Note: the PDK is modified. The flow below ran on ASAP7 with modified .lib files, in which the cells' delays, pin capacitances and power were randomly rescaled. The results are therefore not those of the original ASAP7. The other PDK files (.lef, .gds, wire RC) are unchanged.

[config.mk]
export PLATFORM = asap7
export DESIGN_NAME = alu_issue_stage
export DESIGN_NICKNAME = d
export VERILOG_FILES = /design/src/rtl/alu_issue_stage.sv
export SDC_FILE = /design/constraint.sdc
export NUM_CORES = 1
export LEC_CHECK = 0
export BUFFER_PORTS_ARGS = -buffer_cell BUFx2_ASAP7_75t_R
export CAP_MARGIN = 30
export CORE_MARGIN = 1.2
export CORE_UTILIZATION = 45
export CORNER = WC
export DETAILED_ROUTE_END_ITERATION = 16
export GPL_TIMING_DRIVEN = 0
export PLACE_DENSITY = 0.82
export SLEW_MARGIN = 20
export SYNTH_ARGS = -nofsm -noshare
export SYNTH_HDL_FRONTEND = slang
export SYNTH_SLANG_ARGS = --single-unit
export WC_NLDM_LIB_FILES = /design/modified/asap7sc7p5t_AO_RVT_SS_nldm_211120.lib /design/modified/asap7sc7p5t_INVBUF_RVT_SS_nldm_220122.lib /design/modified/asap7sc7p5t_OA_RVT_SS_nldm_211120.lib /design/modified/asap7sc7p5t_SIMPLE_RVT_SS_nldm_211120.lib /design/modified/asap7sc7p5t_SEQ_RVT_SS_nldm_220123.lib
[constraint.sdc]
# times in ps, capacitances in fF
create_clock -name clk -period 365 [get_ports clk]
set_input_delay 54.75 -clock clk [delete_from_list [all_inputs] [get_ports clk]]
set_output_delay 54.75 -clock clk [all_outputs]
set_load 5 [all_outputs]
[src/rtl/alu_issue_stage.sv]
// alu_issue_stage: two-stage ALU issue/capture unit.
// S1 (issue register) decodes the ALU class and funct fields into a 4-bit ALU
// op and drives the external ALU. S2 (EX/MEM register) captures the ALU result,
// the zero flag and the branch resolution. Both stages use valid/ready flow
// control, and flush kills both stages.
// Build option: define ALU_NOR_EN to decode class 10 / funct3 100 / bit30=1 as NOR.
module alu_issue_stage #(
  parameter int XLEN = 64,
  parameter int TAGW = 5
) (
  input  logic            clk,
  input  logic            reset,
  input  logic            flush,
  input  logic            in_valid,
  output logic            in_ready,
  input  logic [XLEN-1:0] in_a,
  input  logic [XLEN-1:0] in_b,
  input  logic [1:0]      in_class,
  input  logic [2:0]      in_funct3,
  input  logic            in_f7b30,
  input  logic [TAGW-1:0] in_tag,
  output logic [XLEN-1:0] alu_a,
  output logic [XLEN-1:0] alu_b,
  output logic [3:0]      alu_op,
  input  logic [XLEN-1:0] alu_r,
  input  logic            alu_z,
  output logic            out_valid,
  input  logic            out_ready,
  output logic [XLEN-1:0] out_r,
  output logic [TAGW-1:0] out_tag,
  output logic            out_branch,
  output logic            out_taken,
  output logic            out_illegal
);

  localparam logic [3:0] OP_AND = 4'b0000;
  localparam logic [3:0] OP_OR  = 4'b0001;
  localparam logic [3:0] OP_ADD = 4'b0010;
  localparam logic [3:0] OP_SUB = 4'b0110;
`ifdef ALU_NOR_EN
  localparam logic [3:0] OP_NOR = 4'b1100;
`endif

  logic [3:0]      dec_op;
  logic            dec_br;
  logic            dec_bne;
  logic            dec_ill;

  logic            s1_valid;
  logic [3:0]      s1_op;
  logic [TAGW-1:0] s1_tag;
  logic            s1_br;
  logic            s1_bne;
  logic            s1_ill;

  logic            s2_adv;
  logic            s1_load;
  logic            s1_taken;

  // Decode main-control class and funct fields; illegal encodings issue ADD.
  always_comb begin
    dec_op  = OP_ADD;
    dec_br  = 1'b0;
    dec_bne = 1'b0;
    dec_ill = 1'b0;
    case (in_class)
      2'b00: dec_op = OP_ADD;
      2'b01: begin
        dec_op = OP_SUB;
        dec_br = 1'b1;
        case (in_funct3)
          3'b000:  dec_bne = 1'b0;
          3'b001:  dec_bne = 1'b1;
          default: dec_ill = 1'b1;
        endcase
      end
      2'b10: begin
        case ({in_funct3, in_f7b30})
          4'b000_0: dec_op = OP_ADD;
          4'b000_1: dec_op = OP_SUB;
          4'b111_0: dec_op = OP_AND;
          4'b110_0: dec_op = OP_OR;
`ifdef ALU_NOR_EN
          4'b100_1: dec_op = OP_NOR;
`endif
          default:  dec_ill = 1'b1;
        endcase
      end
      default: dec_ill = 1'b1;
    endcase
    if (dec_ill) begin
      dec_op = OP_ADD;
    end
  end

  assign s2_adv   = s1_valid & (~out_valid | out_ready);
  assign in_ready = ~s1_valid | s2_adv;
  assign s1_load  = in_valid & in_ready;

  // An empty issue register presents ADD but keeps its last operands.
  assign alu_op   = s1_valid ? s1_op : OP_ADD;

  // Illegal branch encodings never resolve taken.
  assign s1_taken = s1_br & ~s1_ill & (s1_bne ? ~alu_z : alu_z);

  // S1 issue register; flush wins over a same-cycle accept.
  always_ff @(posedge clk) begin
    if (reset) begin
      s1_valid <= 1'b0;
      alu_a    <= '0;
      alu_b    <= '0;
      s1_op    <= OP_ADD;
      s1_tag   <= '0;
      s1_br    <= 1'b0;
      s1_bne   <= 1'b0;
      s1_ill   <= 1'b0;
    end else begin
      if (flush) begin
        s1_valid <= 1'b0;
      end else if (s1_load) begin
        s1_valid <= 1'b1;
      end else if (s2_adv) begin
        s1_valid <= 1'b0;
      end
      if (s1_load && !flush) begin
        alu_a  <= in_a;
        alu_b  <= in_b;
        s1_op  <= dec_op;
        s1_tag <= in_tag;
        s1_br  <= dec_br;
        s1_bne <= dec_bne;
        s1_ill <= dec_ill;
      end
    end
  end

  // S2 EX/MEM register; holds while stalled, drains when downstream accepts.
  always_ff @(posedge clk) begin
    if (reset) begin
      out_valid   <= 1'b0;
      out_r       <= '0;
      out_tag     <= '0;
      out_branch  <= 1'b0;
      out_taken   <= 1'b0;
      out_illegal <= 1'b0;
    end else if (flush) begin
      out_valid <= 1'b0;
    end else if (s2_adv) begin
      out_valid   <= 1'b1;
      out_r       <= alu_r;
      out_tag     <= s1_tag;
      out_branch  <= s1_br;
      out_taken   <= s1_taken;
      out_illegal <= s1_ill;
    end else if (out_ready) begin
      out_valid <= 1'b0;
    end
  end

endmodule

[asap7_excerpts/config.mk]
# Some lines of asap7/config.mk
# The design's config.mk overrides what is set with ?=.
export DONT_USE_CELLS          = *x1p*_ASAP7* *xp*_ASAP7*
export DONT_USE_CELLS          += SDF* ICG*
export MIN_ROUTING_LAYER       ?= M2
export MIN_CLK_ROUTING_LAYER   ?= M4
export MAX_ROUTING_LAYER       ?= M7
[asap7_excerpts/tech.lef]
# Some lines of asap7/lef/asap7_tech_1x_201209.lef
LAYER M2
  TYPE ROUTING ;
  DIRECTION HORIZONTAL ;
  WIDTH 0.018 ;
  PITCH 0.045 0.036 ;
END M2
LAYER M3
  TYPE ROUTING ;
  DIRECTION VERTICAL ;
  PITCH 0.036 ;
  WIDTH 0.018 ;
END M3
LAYER M4
  TYPE ROUTING ;
  DIRECTION HORIZONTAL ;
  PITCH 0.048 ;
  WIDTH 0.024 ;
END M4
LAYER M5
  TYPE ROUTING ;
  DIRECTION VERTICAL ;
  PITCH 0.048 ;
  WIDTH 0.024 ;
END M5
LAYER M6
  TYPE ROUTING ;
  DIRECTION HORIZONTAL ;
  PITCH 0.064 ;
  WIDTH 0.032 ;
END M6
LAYER M7
  TYPE ROUTING ;
  DIRECTION VERTICAL ;
  PITCH 0.064 ;
  WIDTH 0.032 ;
  TYPE ROUTING ;
  DIRECTION VERTICAL ;
END M7
# Some lines of asap7/lef/asap7sc7p5t_28_R_1x_220121a.lef
SITE asap7sc7p5t
  CLASS CORE ;
  SIZE 0.054 BY 0.270 ;
END asap7sc7p5t
[asap7_excerpts/setRC.tcl]
# Some lines of asap7/setRC.tcl
# kohm/um and fF/um, for estimates until the routed wires are extracted.
set_layer_rc -layer M2 -resistance 4.62311E-02 -capacitance 1.84542E-01
set_layer_rc -layer M3 -resistance 3.63251E-02 -capacitance 1.53955E-01
set_layer_rc -layer M4 -resistance 2.03083E-02 -capacitance 1.89434E-01
set_layer_rc -layer M5 -resistance 1.93005E-02 -capacitance 1.71593E-01
set_layer_rc -layer M6 -resistance 1.18619E-02 -capacitance 1.76146E-01
set_layer_rc -layer M7 -resistance 1.25311E-02 -capacitance 1.47030E-01
set_wire_rc -signal -resistance 3.23151E-02 -capacitance 1.73323E-01
set_wire_rc -clock -resistance 5.13971E-02 -capacitance 1.44549E-01
[asap7_excerpts/modified/cells.lib]
/* modified .lib (not the original values) */
/* Excerpt of the modified library that the flow read. It holds, for a selection of cell families,
   the type with the most instances after synthesis (run 1). Some cells of the worst setup path
   after synthesis (run 1) are included. Delay tables are given for some arcs of that path, cut to
   the rows and columns near its slews and loads. Of an arc's conditions, only those that set its
   delay on the path are kept. The other tables are samples, cut to their first index points. Units
   and nominal conditions, the same in each file, are given once. Everything else is left out. */
/* /design/modified/asap7sc7p5t_AO_RVT_SS_nldm_211120.lib (modified) */
library (asap7sc7p5t_AO_RVT_SS_nldm_211120) {
  delay_model : table_lookup;
  capacitive_load_unit (1,ff);
  leakage_power_unit : "1pW";
  time_unit : "1ps";
  voltage_unit : "1V";
  nom_voltage : 0.63;
  lu_table_template (delay_template_7x7_x1) {
    variable_1 : input_net_transition;
    variable_2 : total_output_net_capacitance;
  }
  cell (AO21x1_ASAP7_75t_R) {
    area : 0.08748;
    leakage_power () {
      value : 893.519;
    }
    pin (Y) {
      direction : output;
      function : "(A1 * A2) + (B)";
      max_capacitance : 46.08;
      timing () {
        related_pin : "A1";
        timing_sense : positive_unate;
        timing_type : combinational;
        cell_rise (delay_template_7x7_x1) {
          index_1 ("5, 10, 20");
          index_2 ("0.72, 1.44, 2.88");
          values ( \
            "31.3989, 38.0804, 50.3903", \
            "33.0057, 39.6911, 51.9992", \
            "36.1134, 42.7552, 55.0674" \
          );
        }
      }
    }
    pin (A1) {
      direction : input;
      capacitance : 0.565957;
    }
    pin (A2) {
      direction : input;
      capacitance : 0.581077;
    }
    pin (B) {
      direction : input;
      capacitance : 0.582055;
    }
  }
}
/* /design/modified/asap7sc7p5t_INVBUF_RVT_SS_nldm_220122.lib (modified) */
library (asap7sc7p5t_INVBUF_RVT_SS_nldm_211120) {
  lu_table_template (delay_template_7x7_x1) {
    variable_1 : input_net_transition;
    variable_2 : total_output_net_capacitance;
  }
  cell (BUFx12f_ASAP7_75t_R) {
    area : 0.26244;
    pin (Y) {
      direction : output;
      function : "A";
      max_capacitance : 368.64;
      timing () {
        related_pin : "A";
        timing_sense : positive_unate;
        timing_type : combinational;
        cell_rise (delay_template_7x7_x1) {
          index_1 ("20, 40, 80, 160");
          index_2 ("5.76, 11.52");
          values ( \
            "28.8397, 33.1049", \
            "35.9155, 40.2202", \
            "45.9032, 50.3361", \
            "59.8992, 64.7044" \
          );
        }
      }
    }
    pin (A) {
      direction : input;
      capacitance : 2.50216;
    }
  }
  cell (BUFx2_ASAP7_75t_R) {
    area : 0.0729;
    leakage_power () {
      value : 942.95;
    }
    pin (Y) {
      direction : output;
      function : "A";
      max_capacitance : 92.16;
    }
    pin (A) {
      direction : input;
      capacitance : 0.582475;
    }
  }
  cell (INVx1_ASAP7_75t_R) {
    area : 0.04374;
    leakage_power () {
      value : 381.865;
    }
    pin (Y) {
      direction : output;
      function : "!A";
      max_capacitance : 46.08;
      timing () {
        related_pin : "A";
        timing_sense : negative_unate;
        timing_type : combinational;
        cell_rise (delay_template_7x7_x1) {
          index_1 ("5, 10");
          index_2 ("0.72, 1.44");
          values ( \
            "10.7309, 15.7932", \
            "12.6419, 17.7391" \
          );
        }
      }
    }
    pin (A) {
      direction : input;
      capacitance : 0.665581;
    }
  }
}
/* /design/modified/asap7sc7p5t_OA_RVT_SS_nldm_211120.lib (modified) */
library (asap7sc7p5t_OA_RVT_SS_nldm_211120) {
  lu_table_template (delay_template_7x7_x1) {
    variable_1 : input_net_transition;
    variable_2 : total_output_net_capacitance;
  }
  power_lut_template (power_template_7x7_x1) {
    variable_1 : input_transition_time;
    variable_2 : total_output_net_capacitance;
  }
  cell (OA211x2_ASAP7_75t_R) {
    area : 0.11664;
    leakage_power () {
      value : 1301.94;
    }
    pin (Y) {
      direction : output;
      function : "(A1 * B * C) + (A2 * B * C)";
      max_capacitance : 92.16;
      timing () {
        related_pin : "B";
        timing_sense : positive_unate;
        timing_type : combinational;
        when : "(A1 * !A2 * C)";
        cell_rise (delay_template_7x7_x1) {
          index_1 ("5, 10");
          index_2 ("1.44, 2.88");
          values ( \
            "45.8555, 53.5198", \
            "47.5056, 55.2021" \
          );
        }
      }
      internal_power () {
        related_pin : "C";
        when : "(!A1 * A2 * B)";
        rise_power (power_template_7x7_x1) {
          index_1 ("5, 10, 20");
          index_2 ("1.44, 2.88, 5.76");
          values ( \
            "0.124015, 0.127265, 0.131886", \
            "0.123432, 0.126692, 0.131356", \
            "0.122406, 0.125924, 0.130522" \
          );
        }
      }
    }
    pin (A1) {
      direction : input;
      capacitance : 0.543022;
    }
    pin (A2) {
      direction : input;
      capacitance : 0.577684;
    }
    pin (B) {
      direction : input;
      capacitance : 0.43793;
    }
    pin (C) {
      direction : input;
      capacitance : 0.450187;
    }
  }
}
/* /design/modified/asap7sc7p5t_SIMPLE_RVT_SS_nldm_211120.lib (modified) */
library (asap7sc7p5t_SIMPLE_RVT_SS_nldm_211120) {
  lu_table_template (delay_template_7x7_x1) {
    variable_1 : input_net_transition;
    variable_2 : total_output_net_capacitance;
  }
  power_lut_template (power_template_7x7_x1) {
    variable_1 : input_transition_time;
    variable_2 : total_output_net_capacitance;
  }
  cell (AND2x2_ASAP7_75t_R) {
    area : 0.08748;
    leakage_power () {
      value : 1422.83;
    }
    pin (Y) {
      direction : output;
      function : "(A * B)";
      max_capacitance : 92.16;
      timing () {
        related_pin : "A";
        timing_sense : positive_unate;
        timing_type : combinational;
        cell_rise (delay_template_7x7_x1) {
          index_1 ("5, 10, 20");
          index_2 ("1.44, 2.88");
          values ( \
            "28.8982, 34.6926", \
            "30.3545, 36.146", \
            "33.0297, 38.8032" \
          );
        }
      }
    }
    pin (A) {
      direction : input;
      capacitance : 0.545945;
    }
    pin (B) {
      direction : input;
      capacitance : 0.598273;
    }
  }
  cell (NAND2x1_ASAP7_75t_R) {
    area : 0.08748;
    leakage_power () {
      value : 958.706;
    }
    pin (Y) {
      direction : output;
      function : "(!A) + (!B)";
      max_capacitance : 46.08;
    }
    pin (A) {
      direction : input;
      capacitance : 0.767666;
    }
    pin (B) {
      direction : input;
      capacitance : 0.767289;
    }
  }
  cell (NAND3x2_ASAP7_75t_R) {
    area : 0.2916;
    pin (Y) {
      direction : output;
      function : "(!A) + (!B) + (!C)";
      max_capacitance : 92.16;
      timing () {
        related_pin : "C";
        timing_sense : negative_unate;
        timing_type : combinational;
        cell_rise (delay_template_7x7_x1) {
          index_1 ("10, 20, 40, 80");
          index_2 ("5.76, 11.52");
          values ( \
            "33.0034, 49.7199", \
            "36.0917, 52.9338", \
            "42.7218, 59.5437", \
            "56.1262, 73.119" \
          );
        }
      }
    }
    pin (A) {
      direction : input;
      capacitance : 2.04781;
    }
    pin (B) {
      direction : input;
      capacitance : 1.99969;
    }
    pin (C) {
      direction : input;
      capacitance : 1.8312;
    }
  }
  cell (NOR2x1_ASAP7_75t_R) {
    area : 0.08748;
    leakage_power () {
      value : 676.265;
    }
    pin (Y) {
      direction : output;
      function : "(!A * !B)";
      max_capacitance : 46.08;
      timing () {
        related_pin : "A";
        timing_sense : negative_unate;
        timing_type : combinational;
        cell_rise (delay_template_7x7_x1) {
          index_1 ("5, 10, 20");
          index_2 ("0.72, 1.44");
          values ( \
            "13.8053, 18.4089", \
            "15.421, 20.0588", \
            "18.2182, 22.8906" \
          );
        }
      }
    }
    pin (A) {
      direction : input;
      capacitance : 0.855587;
    }
    pin (B) {
      direction : input;
      capacitance : 0.869645;
    }
  }
  cell (OR2x2_ASAP7_75t_R) {
    area : 0.08748;
    leakage_power () {
      value : 1087.42;
    }
    pin (Y) {
      direction : output;
      function : "(A) + (B)";
      max_capacitance : 92.16;
      timing () {
        related_pin : "B";
        timing_sense : positive_unate;
        timing_type : combinational;
        cell_rise (delay_template_7x7_x1) {
          index_1 ("20, 40, 80");
          index_2 ("1.44, 2.88");
          values ( \
            "23.4797, 27.537", \
            "28.758, 32.8004", \
            "36.7608, 40.9758" \
          );
        }
      }
      internal_power () {
        related_pin : "B";
        rise_power (power_template_7x7_x1) {
          index_1 ("5, 10, 20");
          index_2 ("1.44, 2.88, 5.76");
          values ( \
            "0.154884, 0.16201, 0.168136", \
            "0.152857, 0.159603, 0.166158", \
            "0.147943, 0.154139, 0.160487" \
          );
        }
      }
    }
    pin (A) {
      direction : input;
      capacitance : 0.567641;
    }
    pin (B) {
      direction : input;
      capacitance : 0.584185;
    }
  }
  cell (TIELOx1_ASAP7_75t_R) {
    area : 0.04374;
    leakage_power () {
      value : 1.64456;
    }
    pin (L) {
      direction : output;
      function : "0";
    }
  }
  cell (XNOR2x2_ASAP7_75t_R) {
    area : 0.16038;
    leakage_power () {
      value : 1869.58;
    }
    pin (Y) {
      direction : output;
      function : "(A * B) + (!A * !B)";
      max_capacitance : 92.16;
      timing () {
        related_pin : "A";
        timing_sense : positive_unate;
        timing_type : combinational;
        when : "B";
        cell_rise (delay_template_7x7_x1) {
          index_1 ("5, 10, 20");
          index_2 ("1.44, 2.88");
          values ( \
            "30.9369, 36.6463", \
            "32.2208, 37.9322", \
            "34.7512, 40.4522" \
          );
        }
      }
    }
    pin (A) {
      direction : input;
      capacitance : 0.748819;
    }
    pin (B) {
      direction : input;
      capacitance : 0.712797;
    }
  }
}
/* /design/modified/asap7sc7p5t_SEQ_RVT_SS_nldm_220123.lib (modified) */
library (asap7sc7p5t_SEQ_RVT_SS_nldm_220123) {
  lu_table_template (delay_template_7x7) {
    variable_1 : input_net_transition;
    variable_2 : total_output_net_capacitance;
  }
  power_lut_template (passive_power_template_7x1) {
    variable_1 : input_transition_time;
  }
  cell (DFFHQNx1_ASAP7_75t_R) {
    area : 0.2916;
    leakage_power () {
      value : 2172.29;
    }
    pin (QN) {
      direction : output;
      function : "IQN";
      max_capacitance : 46.08;
      timing () {
        related_pin : "CLK";
        timing_sense : non_unate;
        timing_type : rising_edge;
        cell_fall (delay_template_7x7) {
          index_1 ("5, 10");
          index_2 ("2.88, 5.76");
          values ( \
            "67.7471, 82.0267", \
            "69.1133, 83.397" \
          );
        }
      }
    }
    pin (CLK) {
      direction : input;
      capacitance : 0.437705;
      internal_power () {
        when : "(!D * !QN)";
        fall_power (passive_power_template_7x1) {
          index_1 ("5, 10");
          values ( \
            "0.532536, 0.530055" \
          );
        }
      }
    }
    pin (D) {
      direction : input;
      capacitance : 0.514231;
    }
    ff (IQN,IQNN) {
      clocked_on : "CLK";
      next_state : "!D";
    }
  }
}
(results with the modified .lib)
Word-level counts from Yosys, hierarchy flattened --
Cells that the tools add are included.
Storage, ports and cells: register bits 214, input bits 209, output and inout bits 206, logic and storage cells 57
Cells by class: eq/ne operators 6, muxes and demuxes 15, bitwise gates (word level) 11, reductions and logical operators 11
Operators by type and width (number):
- 1-bit 2-to-1 mux | 10
- 3-bit one-hot mux with 3 select lines | 1
- 4-bit == test (second input constant) | 2
- 4-bit 2-to-1 mux | 2
- 3-bit one-hot mux with 2 select lines | 1
- 1-bit NOT | 5
- 1-bit AND | 4
- 4-bit by 1-bit == test with 1-bit output (second input constant) | 1
- 4-bit logical NOT | 1
- 2-bit nonzero test | 2
- 2-bit OR reduction | 2
- 4-bit OR reduction | 1
- 3-bit by 1-bit == test with 1-bit output (second input constant) | 1
- 3-bit logical NOT | 1
- 1-bit one-hot mux with 3 select lines | 1
- 2-bit by 1-bit == test with 1-bit output (second input constant) | 1
- 2-bit == test (second input constant) | 1
- 2-bit logical NOT | 1
- 1-bit OR | 2
- 2-bit AND reduction | 1
- 1-bit logical AND | 1
- 1-bit logical NOT | 1

Depth between registers and ports, before layout --
Gate-level depths: netlist (run 1).
depth after elaboration 6, mapped depth 7, gate-level depth less buffers 4

Worst setup path before layout (run 1) --
No wires, ideal clock.
path kind register to register, from reg s1_valid, to reg alu_a[0], setup time 22.5 ps, data arrival time 339.1 ps, required time 342.5 ps, setup slack 3.4 ps, cell stages (with the launch flop) 8, buffers on the path 3, period minus slack after synthesis 361.6 ps, path through DFFHQNx1 OR3x1 BUFx6f NAND3x2 BUFx12f BUFx4f OR2x2 OA211x2
On the way: word-level cells in the longest chain between the ends 4, elaborated cells between the ends (all ways) 5, classes of those cells bitwise (4); reduce/logical (1)
Ends and longest elaborated chain:
- start: declaration | line 49 | logic s1_valid;
- start signal: assignment | line 109 | s1_valid <= 1'b0;
- start signal: assignment | line 119 | s1_valid <= 1'b0;
- start signal: assignment | line 121 | s1_valid <= 1'b1;
- 1-bit AND or 1-bit NOT (tied branches) | line 96, 97
- 1-bit OR (*) | line 97 | assign in_ready = ~s1_valid | s2_adv;
- net in_ready | line 15 | output logic in_ready,
- 1-bit AND (*) | line 98 | assign s1_load = in_valid & in_ready;
- 1-bit logical AND (*) | line 125 | if (s1_load && !flush) begin
- end signal: assignment | line 126 | alu_a <= in_a;
- end: declaration | line 22 | output logic [XLEN-1:0] alu_a,
Mark *: on every way through the listed nets, which the timed path passes. The rest lies on a longest branch. A chain may end at the register's enable or synchronous reset.

Worst setup path in the final report (run 1) --
from reg s1_valid, to out alu_op[2]
On the way: word-level cells in the longest chain between the ends 1
Ends and longest elaborated chain:
- 4-bit 2-to-1 mux | line 101 | assign alu_op = s1_valid ? s1_op : OP_ADD;
- end: declaration | line 24 | output logic [3:0] alu_op,
No other way between the ends.

Use of the excerpt's cells after synthesis (run 1) --
Cells by type:
- DFFHQNx1 | number 213, total area 62.111 um^2
- INVx1 | number 211, total area 9.229 um^2
- OA211x2 | number 207, total area 24.144 um^2
- OR2x2 | number 194, total area 16.971 um^2
- BUFx2 | number 45, total area 3.280 um^2
- NAND2x1 | number 18, total area 1.575 um^2
- NOR2x1 | number 5, total area 0.437 um^2
- AO21x1 | number 3, total area 0.262 um^2
- AND2x2 | number 2, total area 0.175 um^2
- NAND3x2 | number 1, total area 0.292 um^2
- BUFx12f | number 1, total area 0.262 um^2
- XNOR2x2 | number 1, total area 0.160 um^2
- TIELOx1 | number 1, total area 0.044 um^2
- other types (14) | number 41, total area 4.826 um^2
- all cells | number 943, total area 123.770 um^2

Slew, load and delay along the worst setup path after synthesis (run 1) --
No wires, ideal clock.
Start of the path: path kind register to register, launch clock arrival 0.0 ps
Arc by arc:
- DFFHQNx1 | timing arc CLK to QN, transitions rise to fall, input slew 0.0 ps, fanout 5, load 3.65 fF, cell delay 70.2 ps
- OR3x1 | timing arc B to Y, transitions fall to fall, input slew 46.6 ps, fanout 1, load 1.29 fF, cell delay 42.2 ps
- BUFx6f | timing arc A to Y, transitions fall to fall, input slew 18.9 ps, fanout 4, load 8.75 fF, cell delay 37.9 ps
- NAND3x2 | timing arc C to Y, transitions fall to rise, input slew 23.9 ps, fanout 9, load 7.16 fF, cell delay 41.5 ps
- BUFx12f | timing arc A to Y, transitions rise to rise, input slew 63.6 ps, fanout 10, load 9.20 fF, cell delay 44.4 ps
- BUFx4f | timing arc A to Y, transitions rise to rise, input slew 21.8 ps, fanout 10, load 5.84 fF, cell delay 37.9 ps
- OR2x2 | timing arc B to Y, transitions rise to rise, input slew 29.1 ps, fanout 1, load 0.44 fF, cell delay 23.1 ps
- OA211x2 | timing arc B to Y, transitions rise to rise, input slew 8.2 ps, fanout 1, load 0.51 fF, cell delay 42.0 ps
End of the path: data arrival time 339.1 ps, required time 342.5 ps, setup slack 3.4 ps

(results with the modified .lib)
==> impl_metrics.tcl, run 1 <==
set metrics [dict create \
    ir_worst_vdd_uv 7320 \
    cp_max_fo 4 \
    synthTopCellsByArea "DFFHQNx1, OA211x2, OR2x2" \
    maxCapViolations 0 \
    first_pass_iters 4 \
    dieArea_um2 360 \
    tritoncts "done" \
    wirelength_um 4500 \
    area_delta_synth_final_pct 63.5 \
    worstPathRequired_ps 310 \
    status "finished, violations left" \
    skew_ps 13.6 \
    r2r_slack_ps -23 \
    setup_slack_ps -28.8 \
    overflow 0 \
    n_antenna_cell 0 \
    rsz0062_at_grt "yes" \
    ys_ff_latch 213 \
    grt_usage_pct 12.6 \
    synth_cells 943 \
    synth_comb_area_leader "compound AO/OA/AOI/OAI gates" \
    setup.worst_path.start_class "register" \
    synth-adder-area-share_pct 0 \
    fin_crit_sh_pct 108 \
    worst_setup_path_end_kind "output pin" \
    nNetsFinal 2031 \
    hpwl_um 2620 \
    worstPathCellList "BUFx3 -> NOR2x1 -> BUFx3" \
    synth_cell_type_count 27 \
    yosys.area_share.simple_pct 16.7 \
    hold_ws_ps 8.87 \
    clkTransAtPathRegs_ps 28 \
    root_buffer "BUFx4" \
    initial_core_util_pct 46.2 \
    synth_xor_area_share_pct 0.130 \
    grt_max_degree 20 \
    synth_top_area_share_pct 50.2 \
    die_h_um 19.0 \
    detail-route-antenna-nets 0 \
    leakagePower_nw 1630 \
    core_um2 268 \
    yosysWarningCount 1 \
    slowest_delay_ps 75 \
    wire_per_inst_um 2.30 \
    clockBufferDepth 3 \
    hp-class "in -> reg" \
    tightest_slew_ps 121 \
    yosysSeqAreaShare_pct 50.2 \
    m2_length_um 1390 \
    cp.arrival_ps 339 \
    grt_pass1_wl_um 5900 \
    port_buffers 412 \
    m3_length_um 2230 \
    clock.fmax_ghz 2.54 \
    cts.sinks 213 \
    die_x_um 19.0 \
    vias 12700 \
    h-tree-depth 1 \
    gp_congestion 0.557 \
    m4_length_um 594 \
    grt_pass1_vias 11300 \
    place_inst 1475 \
    rows 60 \
    drt_iter0_markers 223 \
    critPathSlowestCell "DFFHQNx1" \
    route.detailed.drc 0 \
    synth_compound_area_share_pct 20.4 \
    instances_no_fill 1957 \
    crit_type "reg -> out" \
    drive_gt1_share_pct 74.8 \
    hold_viol 0 \
    slew_violations 0 \
    avgSynthCellArea_um2 0.131 \
    cpMostUsedCell "BUFx3" \
    p_per_area_nw_per_um2 7980 \
    synth_area_um2 124 \
    syn_nets 1152 \
    ios 415 \
    slew_headroom_pct 62.1 \
    clkLatencyLatePin_ps 160 \
    viasPerCell 6.50 \
    layout_min_cycle_time_ps 394 \
    fill_cells 939 \
    cts_buffers 23 \
    setup_viol 134 \
    yosysTopAreaCell "DFFHQNx1" \
    violations "negative setup slack" \
]
[cell families (layout without fill, tap and decap cells)]
group                     after synthesis  count (layout)
and+or+nand+nor                       232             233
other                                   1               1
buffers and inverters                 280            1173
AOI/OAI and AO/OA                     216             216
DFF                                   213             213
xor gates and xnor gates                1               1
[layout make-up]
class / instances / area (um^2) / share of cell area (%)
plain buffers: 67 / 9.27 / 4.58
clock buffers: 37 / 5.16 / 2.55
clock inverters: 3 / 0.219 / 0.108
inverters: 211 / 9.24 / 4.57
multi-input cells: 450 / 46.3 / 22.9
flip-flops and latches: 213 / 62.1 / 30.7
well taps: 120 / 3.50 / 1.73
tie cells: 1 / 0.0437 / 0.0216
repair buffers: 855 / 66.5 / 32.9
[critical path, delay by kind of cell, from the launching register on]
kind | cells | cell delay, ps
buffers and inverters | 2 | 85
flip-flops | 1 | 75
AND/OR/NAND/NOR | 1 | 18
[synth_stat cells, drive strengths merged]
cell    number
OR2        194
XNOR2        1
AO21         3
OA21         1
BUF         69
AND3         2
AO22         1
DFFHQN     213
OR3          6
TIELO        1
AOI21        1
NAND2       18
AND2         2
NAND3        1
OAI21        1
OR5          1
INV        211
NOR2         5
AND4         1
OA211      207
OR4          2
AOI211       2
[per-stage QoR]
step           setup TNS, ps  setup WS, ps  cell area (um^2)  util, %  total power, mW
2_1_floorplan              0          3.43               124        -            0.871
3_3_place_gp           -6051         -42.1               157     58.8            0.976
3_5_place_dp           -6356         -44.0               157     58.8            0.978
4_1_cts                 -119         -30.1               186     69.4             1.54
5_1_grt                -2738         -45.3               202     75.6             1.64
6_report               -1444         -28.8               202     75.6             1.61
[metal layers]
metal,GRT usage [%],part of all wire [%],vias to the layer above
M5,4.30,6.4,6
M3,26.4,50,1146
M4,5.96,13,275
M7,0,0,-
M1,-,-,4763
M6,0,0,4
M2,24.8,31,6526
[layout by cell type (no fill, tap or decap)]
cell | Yosys | routed
BUFx6f | 11 | 10
AND3x1 | 1 | 1
AND3x2 | 0 | 1
BUFx8 | 0 | 22
AOI21x1 | 1 | 1
XNOR2x2 | 1 | 1
AO21x1 | 3 | 3
OAI21x1 | 1 | 1
AND2x2 | 2 | 2
OR3x2 | 0 | 2
AND3x4 | 1 | 1
OR3x1 | 6 | 4
NAND2x2 | 0 | 1
BUFx2 | 45 | 837
OR2x2 | 194 | 194
AND4x1 | 1 | 1
BUFx12f | 1 | 37
INVx2 | 0 | 1
BUFx4 | 0 | 3
NOR2x1 | 5 | 5
BUFx4f | 4 | 4
TIELOx1 | 1 | 1
DFFHQNx1 | 213 | 213
BUFx3 | 8 | 45
OA211x2 | 207 | 207
AO22x1 | 1 | 1
OR4x1 | 2 | 2
INVx1 | 211 | 210
NAND3x2 | 1 | 1
OR5x1 | 1 | 1
AOI211x1 | 2 | 2
NAND2x1 | 18 | 17
INVx3 | 0 | 3
BUFx10 | 0 | 1
OA21x2 | 1 | 1
[report_power, final]
group / total, mW / internal [mW] / switching, mW
logic: 0.394 / 0.237 / 0.156
registers: 0.696 / 0.685 / 0.0106
clock network: 0.525 / 0.331 / 0.194
[sequential cells by signal (all words and copies together) (netlist names), 3 cells and up]
register / count
alu_a: 64
alu_b: 64
out_r: 64
s1_op: 3
out_tag: 5
s1_tag: 5
[repair_timing]
item | in CTS | in global routing
setup buffers | 5 | 6
hold buffers | 304 | 111
endpoints found under the hold margin | 205 | 66
pin swaps | 2 | 45
setup endpoints to repair | 190 | 188
cloned | 0 | 18
gates resized for setup | 30 | 130
[worst paths after layout]
check	startpoint	endpoint	depth (start not counted)
setup reg to reg	s1_valid	s1_ill	7
setup / recovery	s1_valid	alu_op[2]	3
hold reg to reg	s1_op[0]	s1_op[0]	2
hold / removal	alu_r[48]	out_r[48]	4
(Power assumes the default switching activity.)
==> inputs of run 2 (changes only) <==
--- a/config.mk
+++ b/config.mk
@@ -5,14 +5,14 @@
 export SDC_FILE = /design/constraint.sdc
 export NUM_CORES = 1
 export LEC_CHECK = 0
-export BUFFER_PORTS_ARGS = -buffer_cell BUFx2_ASAP7_75t_R
 export CAP_MARGIN = 30
 export CORE_MARGIN = 1.2
-export CORE_UTILIZATION = 45
+export CORE_UTILIZATION = 57
 export CORNER = WC
 export DETAILED_ROUTE_END_ITERATION = 16
+export DONT_BUFFER_PORTS = 1
 export GPL_TIMING_DRIVEN = 0
-export PLACE_DENSITY = 0.82
+export PLACE_DENSITY = 0.81
 export SLEW_MARGIN = 20
 export SYNTH_ARGS = -nofsm -noshare
 export SYNTH_HDL_FRONTEND = slang
(results with the modified .lib)
==> run 2 against run 1 <==
The flow finishes with violations (negative hold slack, negative setup slack). Clock skew increased by 0.99 ps. Clock power rose by 10%. First-iteration DRC count fell by 26%. Register-to-register slack better by 2 ps. Via count is 12% lower. Flip-flop and latch count stayed put. Critical endpoint is now alu_a[10]. Global-route usage up 0.40 points.
==> impl_metrics.tcl, run 2 (synthesized netlist as in run 1, its figures left out) <==
set metrics [dict create \
    status "finished, violations left" \
    violations "negative hold slack, negative setup slack" \
    rsz0062_at_grt "yes" \
    fill_cells 669 \
    gp_congestion 0.566 \
    place_inst 1051 \
    worstPathRequired_ps 510 \
    instances_no_fill 1577 \
    m2_length_um 1160 \
    p_sw_share_pct 21.6 \
    core_um2 214 \
    cp_max_fo 10 \
    rows 54 \
    layout_min_cycle_time_ps 386 \
    grt_pass1_vias 9068 \
    viasPerCell 7.12 \
    cp.depth 6 \
    drt_iter0_markers 165 \
    tritoncts "done" \
    root_buffer "BUFx4" \
    area_delta_synth_final_pct 37.3 \
    worstPathCellList "OR3x1 -> BUFx6f -> AND3x4 -> BUFx12f -> BUFx6f -> OA211x2" \
    grt_max_degree 20 \
    p_int_mw 1.22 \
    detail-route-antenna-nets 0 \
    r2r_cells 6 \
    route.detailed.drc 0 \
    die_h_um 17.1 \
    slowest_delay_ps 77 \
    p_per_area_nw_per_um2 9210 \
    drive_gt1_share_pct 68.3 \
    path_buf_inv 3 \
    dieArea_um2 294 \
    worst_setup_path_end_kind "register" \
    fin_crit_sh_pct 106 \
    maxCapViolations 0 \
    overflow 0 \
    cts.sinks 213 \
    hp-class "in -> reg" \
    nNetsFinal 1663 \
    whs_path_depth 3 \
    wirelength_um 4140 \
    wire_per_inst_um 2.63 \
    slew_violations 0 \
    setup_viol 145 \
    clock.fmax_ghz 2.59 \
    switchingPower_uw 338 \
    m3_length_um 1980 \
    setup.worst_path.start_class "register" \
    leakagePower_nw 1270 \
    largestRegisters "alu_a (64), alu_b (64), out_r (64)" \
    cp.arrival_ps 531 \
    vias 11200 \
    cp_top_family "buffers and inverters" \
    ios 415 \
    clkTransAtPathRegs_ps 29 \
    hold_viol 73 \
    slew_headroom_pct 58.1 \
    grt_usage_pct 13.0 \
    ir_worst_vdd_uv 4210 \
    hpwl_um 2330 \
    clkPwrFrac_pct 37.0 \
    combinationalPowerShare_pct 18.5 \
    hold_ws_ps -34.1 \
    clockBufferDepth 3 \
    tightest_slew_ps 134 \
    final_common_cell "BUFx2" \
    seq_power_share_pct 44.5 \
    first_pass_iters 4 \
    critPathSlowestCell "DFFHQNx1" \
    cts_buffers 23 \
    skew_ps 14.6 \
    final_cell_mix "BUFx2, DFFHQNx1, INVx1" \
    grt_pass1_wl_um 4950 \
    setup_slack_ps -20.8 \
    h-tree-depth 1 \
    m4_length_um 685 \
    initial_core_util_pct 57.8 \
    crit_type "reg -> reg" \
    cpMostUsedCell "BUFx6f" \
    die_x_um 17.1 \
    port_buffers 0 \
    setup_tns_ps -1434 \
    clkLatencyLatePin_ps 158 \
    n_antenna_cell 0 \
]
## run 2: what timing repair did
| action | CTS | global route |
|---|---|---|
| hold buffers | 219 | 264 |
| pin swaps | 2 | 1 |
| gates resized for setup | 17 | 24 |
| gates cloned | 1 | 0 |
| setup endpoints to repair | 193 | 193 |
| endpoints found under the hold margin | 206 | 203 |
| setup buffers | 2 | 1 |
## run 2: worst reg2reg max path, delay by kind of cell, from the launching register on
family / cells / stage delay, ps
and+or+nand+nor: 2 / 106
AOI/OAI and AO/OA: 1 / 64
DFF: 1 / 77
buffers and inverters: 3 / 128
## run 2: worst paths after layout
check	slack (ps)	start	end
worst max register to register	-21	s1_valid	alu_a[10]
worst max-delay path	-21	s1_valid	alu_a[10]
worst min register to register	81	s1_op[0]	s1_op[0]
worst min-delay path	-34	in_class[0]	s1_op[0]
## run 2: layout make-up
cell class                      instances  area, um^2  area share, %
Sequential cell                       213        62.1           36.6
Multi-Input combinational cell        450        46.3           27.3
Timing Repair Buffer                  486        35.5           20.9
Inverter                              211        9.23           5.43
Buffer                                 68        7.46           4.39
Clock buffer                           39        5.95           3.50
Tap cell                              108        3.15           1.85
Clock inverter                          1      0.0729         0.0429
Tie cell                                1      0.0437         0.0257
## run 2: per-stage QoR
step                area, um^2  utilization, %  setup WS (ps)  power (mW)
finish                     170            79.3          -20.8        1.56
global route               170            79.3          -28.7        1.59
CTS                        150            70.0          -15.4        1.49
detailed placement         127            59.3          -49.0       0.888
global placement           127            59.3          -45.7       0.887
floorplan                  124               -           3.43       0.871
## run 2: power by group through the flow
stage | Clock [mW] | Combinational (mW) | Sequential (mW)
global placement | 0 | 0.170 | 0.717
detailed placement | 0 | 0.171 | 0.717
finish | 0.578 | 0.289 | 0.697
floorplan | 0 | 0.155 | 0.716
CTS | 0.574 | 0.223 | 0.695
global route | 0.592 | 0.296 | 0.698
## run 2: per-layer routing
metal	vias to the layer above	GRT usage [%]	share of wire (%)
M7	-	0	0
M6	0	0	0
M5	0	5.73	7.9
M4	333	8.20	17
M3	1224	25.0	48
M2	5643	25.0	28
M1	4027	-	-
==> inputs of run 3 (changes only) <==
--- a/config.mk
+++ b/config.mk
@@ -7,12 +7,13 @@
 export LEC_CHECK = 0
 export CAP_MARGIN = 30
 export CORE_MARGIN = 1.2
-export CORE_UTILIZATION = 57
+export CORE_UTILIZATION = 55
 export CORNER = WC
 export DETAILED_ROUTE_END_ITERATION = 16
 export DONT_BUFFER_PORTS = 1
 export GPL_TIMING_DRIVEN = 0
-export PLACE_DENSITY = 0.81
+export PLACE_DENSITY = 0.79
+export SETUP_SLACK_MARGIN = 30.0
 export SLEW_MARGIN = 20
 export SYNTH_ARGS = -nofsm -noshare
 export SYNTH_HDL_FRONTEND = slang
(results with the modified .lib)
==> run 3 against run 2 <==
Clock skew down 2.0 ps. Non-clock buffer count up 37. The flow still finishes with violations (negative hold slack, negative setup slack). Register-to-register slack worse by 6 ps. Clock-buffer cell count up 1. Combinational power up 8.0%. Sequential share of layout area down 1.5 points. Clock power down 1%. Critical path type unchanged. Sequential power about the same.
==> impl_metrics.tcl, run 3 (synthesized netlist as in run 1, its figures left out) <==
set metrics [dict create \
    setup_viol 175 \
    whs_path_depth 3 \
    r2r_cells 7 \
    ir_worst_vdd_uv 4780 \
    clkTransAtPathRegs_ps 27 \
    worst_setup_path_end_kind "register" \
    dieArea_um2 303 \
    cp.arrival_ps 525 \
    p_per_area_nw_per_um2 8910 \
    final_cell_mix "BUFx2, DFFHQNx1, OA211x2" \
    first_pass_iters 4 \
    hold_ws_ps -33.5 \
    worstPathRequired_ps 498 \
    overflow 0 \
    ios 415 \
    slew_headroom_pct 56.4 \
    cts.sinks 213 \
    h-tree-depth 1 \
    violations "negative hold slack, negative setup slack" \
    initial_core_util_pct 55.7 \
    area_delta_synth_final_pct 43.2 \
    wire_per_inst_um 2.70 \
    hp-class "in -> reg" \
    leakagePower_nw 1400 \
    clkLatencyLatePin_ps 157 \
    status "finished, violations left" \
    viasPerCell 7.08 \
    fin_crit_sh_pct 107 \
    route.detailed.drc 0 \
    n_antenna_cell 0 \
    dpl_cell_area_um2 128 \
    clockBufferDepth 3 \
    drt_iter0_markers 304 \
    maxCapViolations 0 \
    hold_viol 64 \
    die_x_um 17.4 \
    layout_min_cycle_time_ps 392 \
    clock.fmax_ghz 2.55 \
    root_buffer "BUFx4" \
    postLayoutCellArea_um2 177 \
    largestRegisters "alu_a (64), alu_b (64), out_r (64)" \
    port_buffers 0 \
    cts_buffers 23 \
    skew_ps 12.6 \
    rsz0062_at_grt "yes" \
    utilization_pct 79.8 \
    final_common_cell "BUFx2" \
    setup.worst_path.start_class "register" \
    grt_max_degree 13 \
    tritoncts "done" \
    hpwl_um 2270 \
    slew_violations 0 \
    setup_slack_ps -26.8 \
    nNetsFinal 1700 \
    rows 55 \
    cp_max_fo 10 \
    detail-route-antenna-nets 0 \
    crit_type "reg -> reg" \
    vias 11400 \
    wirelength_um 4360 \
    die_h_um 17.4 \
    tightest_slew_ps 140 \
    core_um2 222 \
    gp_congestion 0.570 \
    grt_pass1_wl_um 4830 \
    grt_usage_pct 12.3 \
    drive_gt1_share_pct 70.8 \
    grt_pass1_vias 8966 \
]
run 3: changes by cell type in the layout (fill, tap and decap cells not counted), sizes merged:
cell,previous run,this run
BUF,593,631
INV,212,211
run 3: critical path, stage by stage, from the launching register on:
cell and delay [ps]:
DFFHQNx1 79, OR3x1 43, BUFx6f 41, NAND3x2 41, BUFx6f 53, BUFx12f 35
OR2x2 23, OA211x2 48
run 3: repair_timing:
action | CTS | global route
endpoints found under the setup margin | 219 | 405
endpoints found under the hold margin | 206 | 201
cloned | 1 | 14
pin swaps | 1 | 17
hold buffers | 223 | 271
gates resized for setup | 20 | 110
setup buffers | 5 | 9
run 3: area by class of cell:
type	instances	area, um^2
fillers	714	44.9
inverters	211	9.54
clock buffers	40	5.92
plain buffers	69	10.1
flip-flops and latches	213	62.1
well taps	110	3.21
multi-input cells	450	46.6
repair buffers	522	39.7
tie cells	1	0.0437
run 3: metrics by stage:
step                      total power, mW  TNS, ps  worst slack, ps  instances  hold slack (ps)
after floorplan                     0.875        0             12.5        943             53.6
after global placement              0.891    -4446            -33.9       1053             54.6
after detailed placement            0.892    -5035            -37.3       1053             56.1
after CTS                            1.49    -1721            -16.2       1322            -48.5
after global routing                 1.60    -3966            -35.2       1616            -42.8
final                                1.58    -2175            -26.8       1616            -33.5
run 3: final timing paths:
path                    end  slack, ps         from
setup / recovery  alu_a[24]        -27     s1_valid
hold / removal     s1_op[0]        -33  in_class[0]
setup reg to reg  alu_a[24]        -27     s1_valid
hold reg to reg      s1_bne         89       s1_bne
run 3: where the power goes:
part / switching (mW) / total (mW) / internal, mW
registers: 0.0124 / 0.698 / 0.685
logic: 0.142 / 0.312 / 0.169
clock network: 0.189 / 0.571 / 0.382
total: 0.343 / 1.58 / 1.24
run 3: layer usage:
layer / track usage [%] / vias to the layer above / wire length [um]
M7: 0 / - / 0
M6: 0 / 0 / 1
M4: 7.69 / 326 / 711
M2: 24.4 / 5735 / 1170
M5: 4.61 / 2 / 312
M3: 23.9 / 1282 / 2160
M1: - / 4102 / -
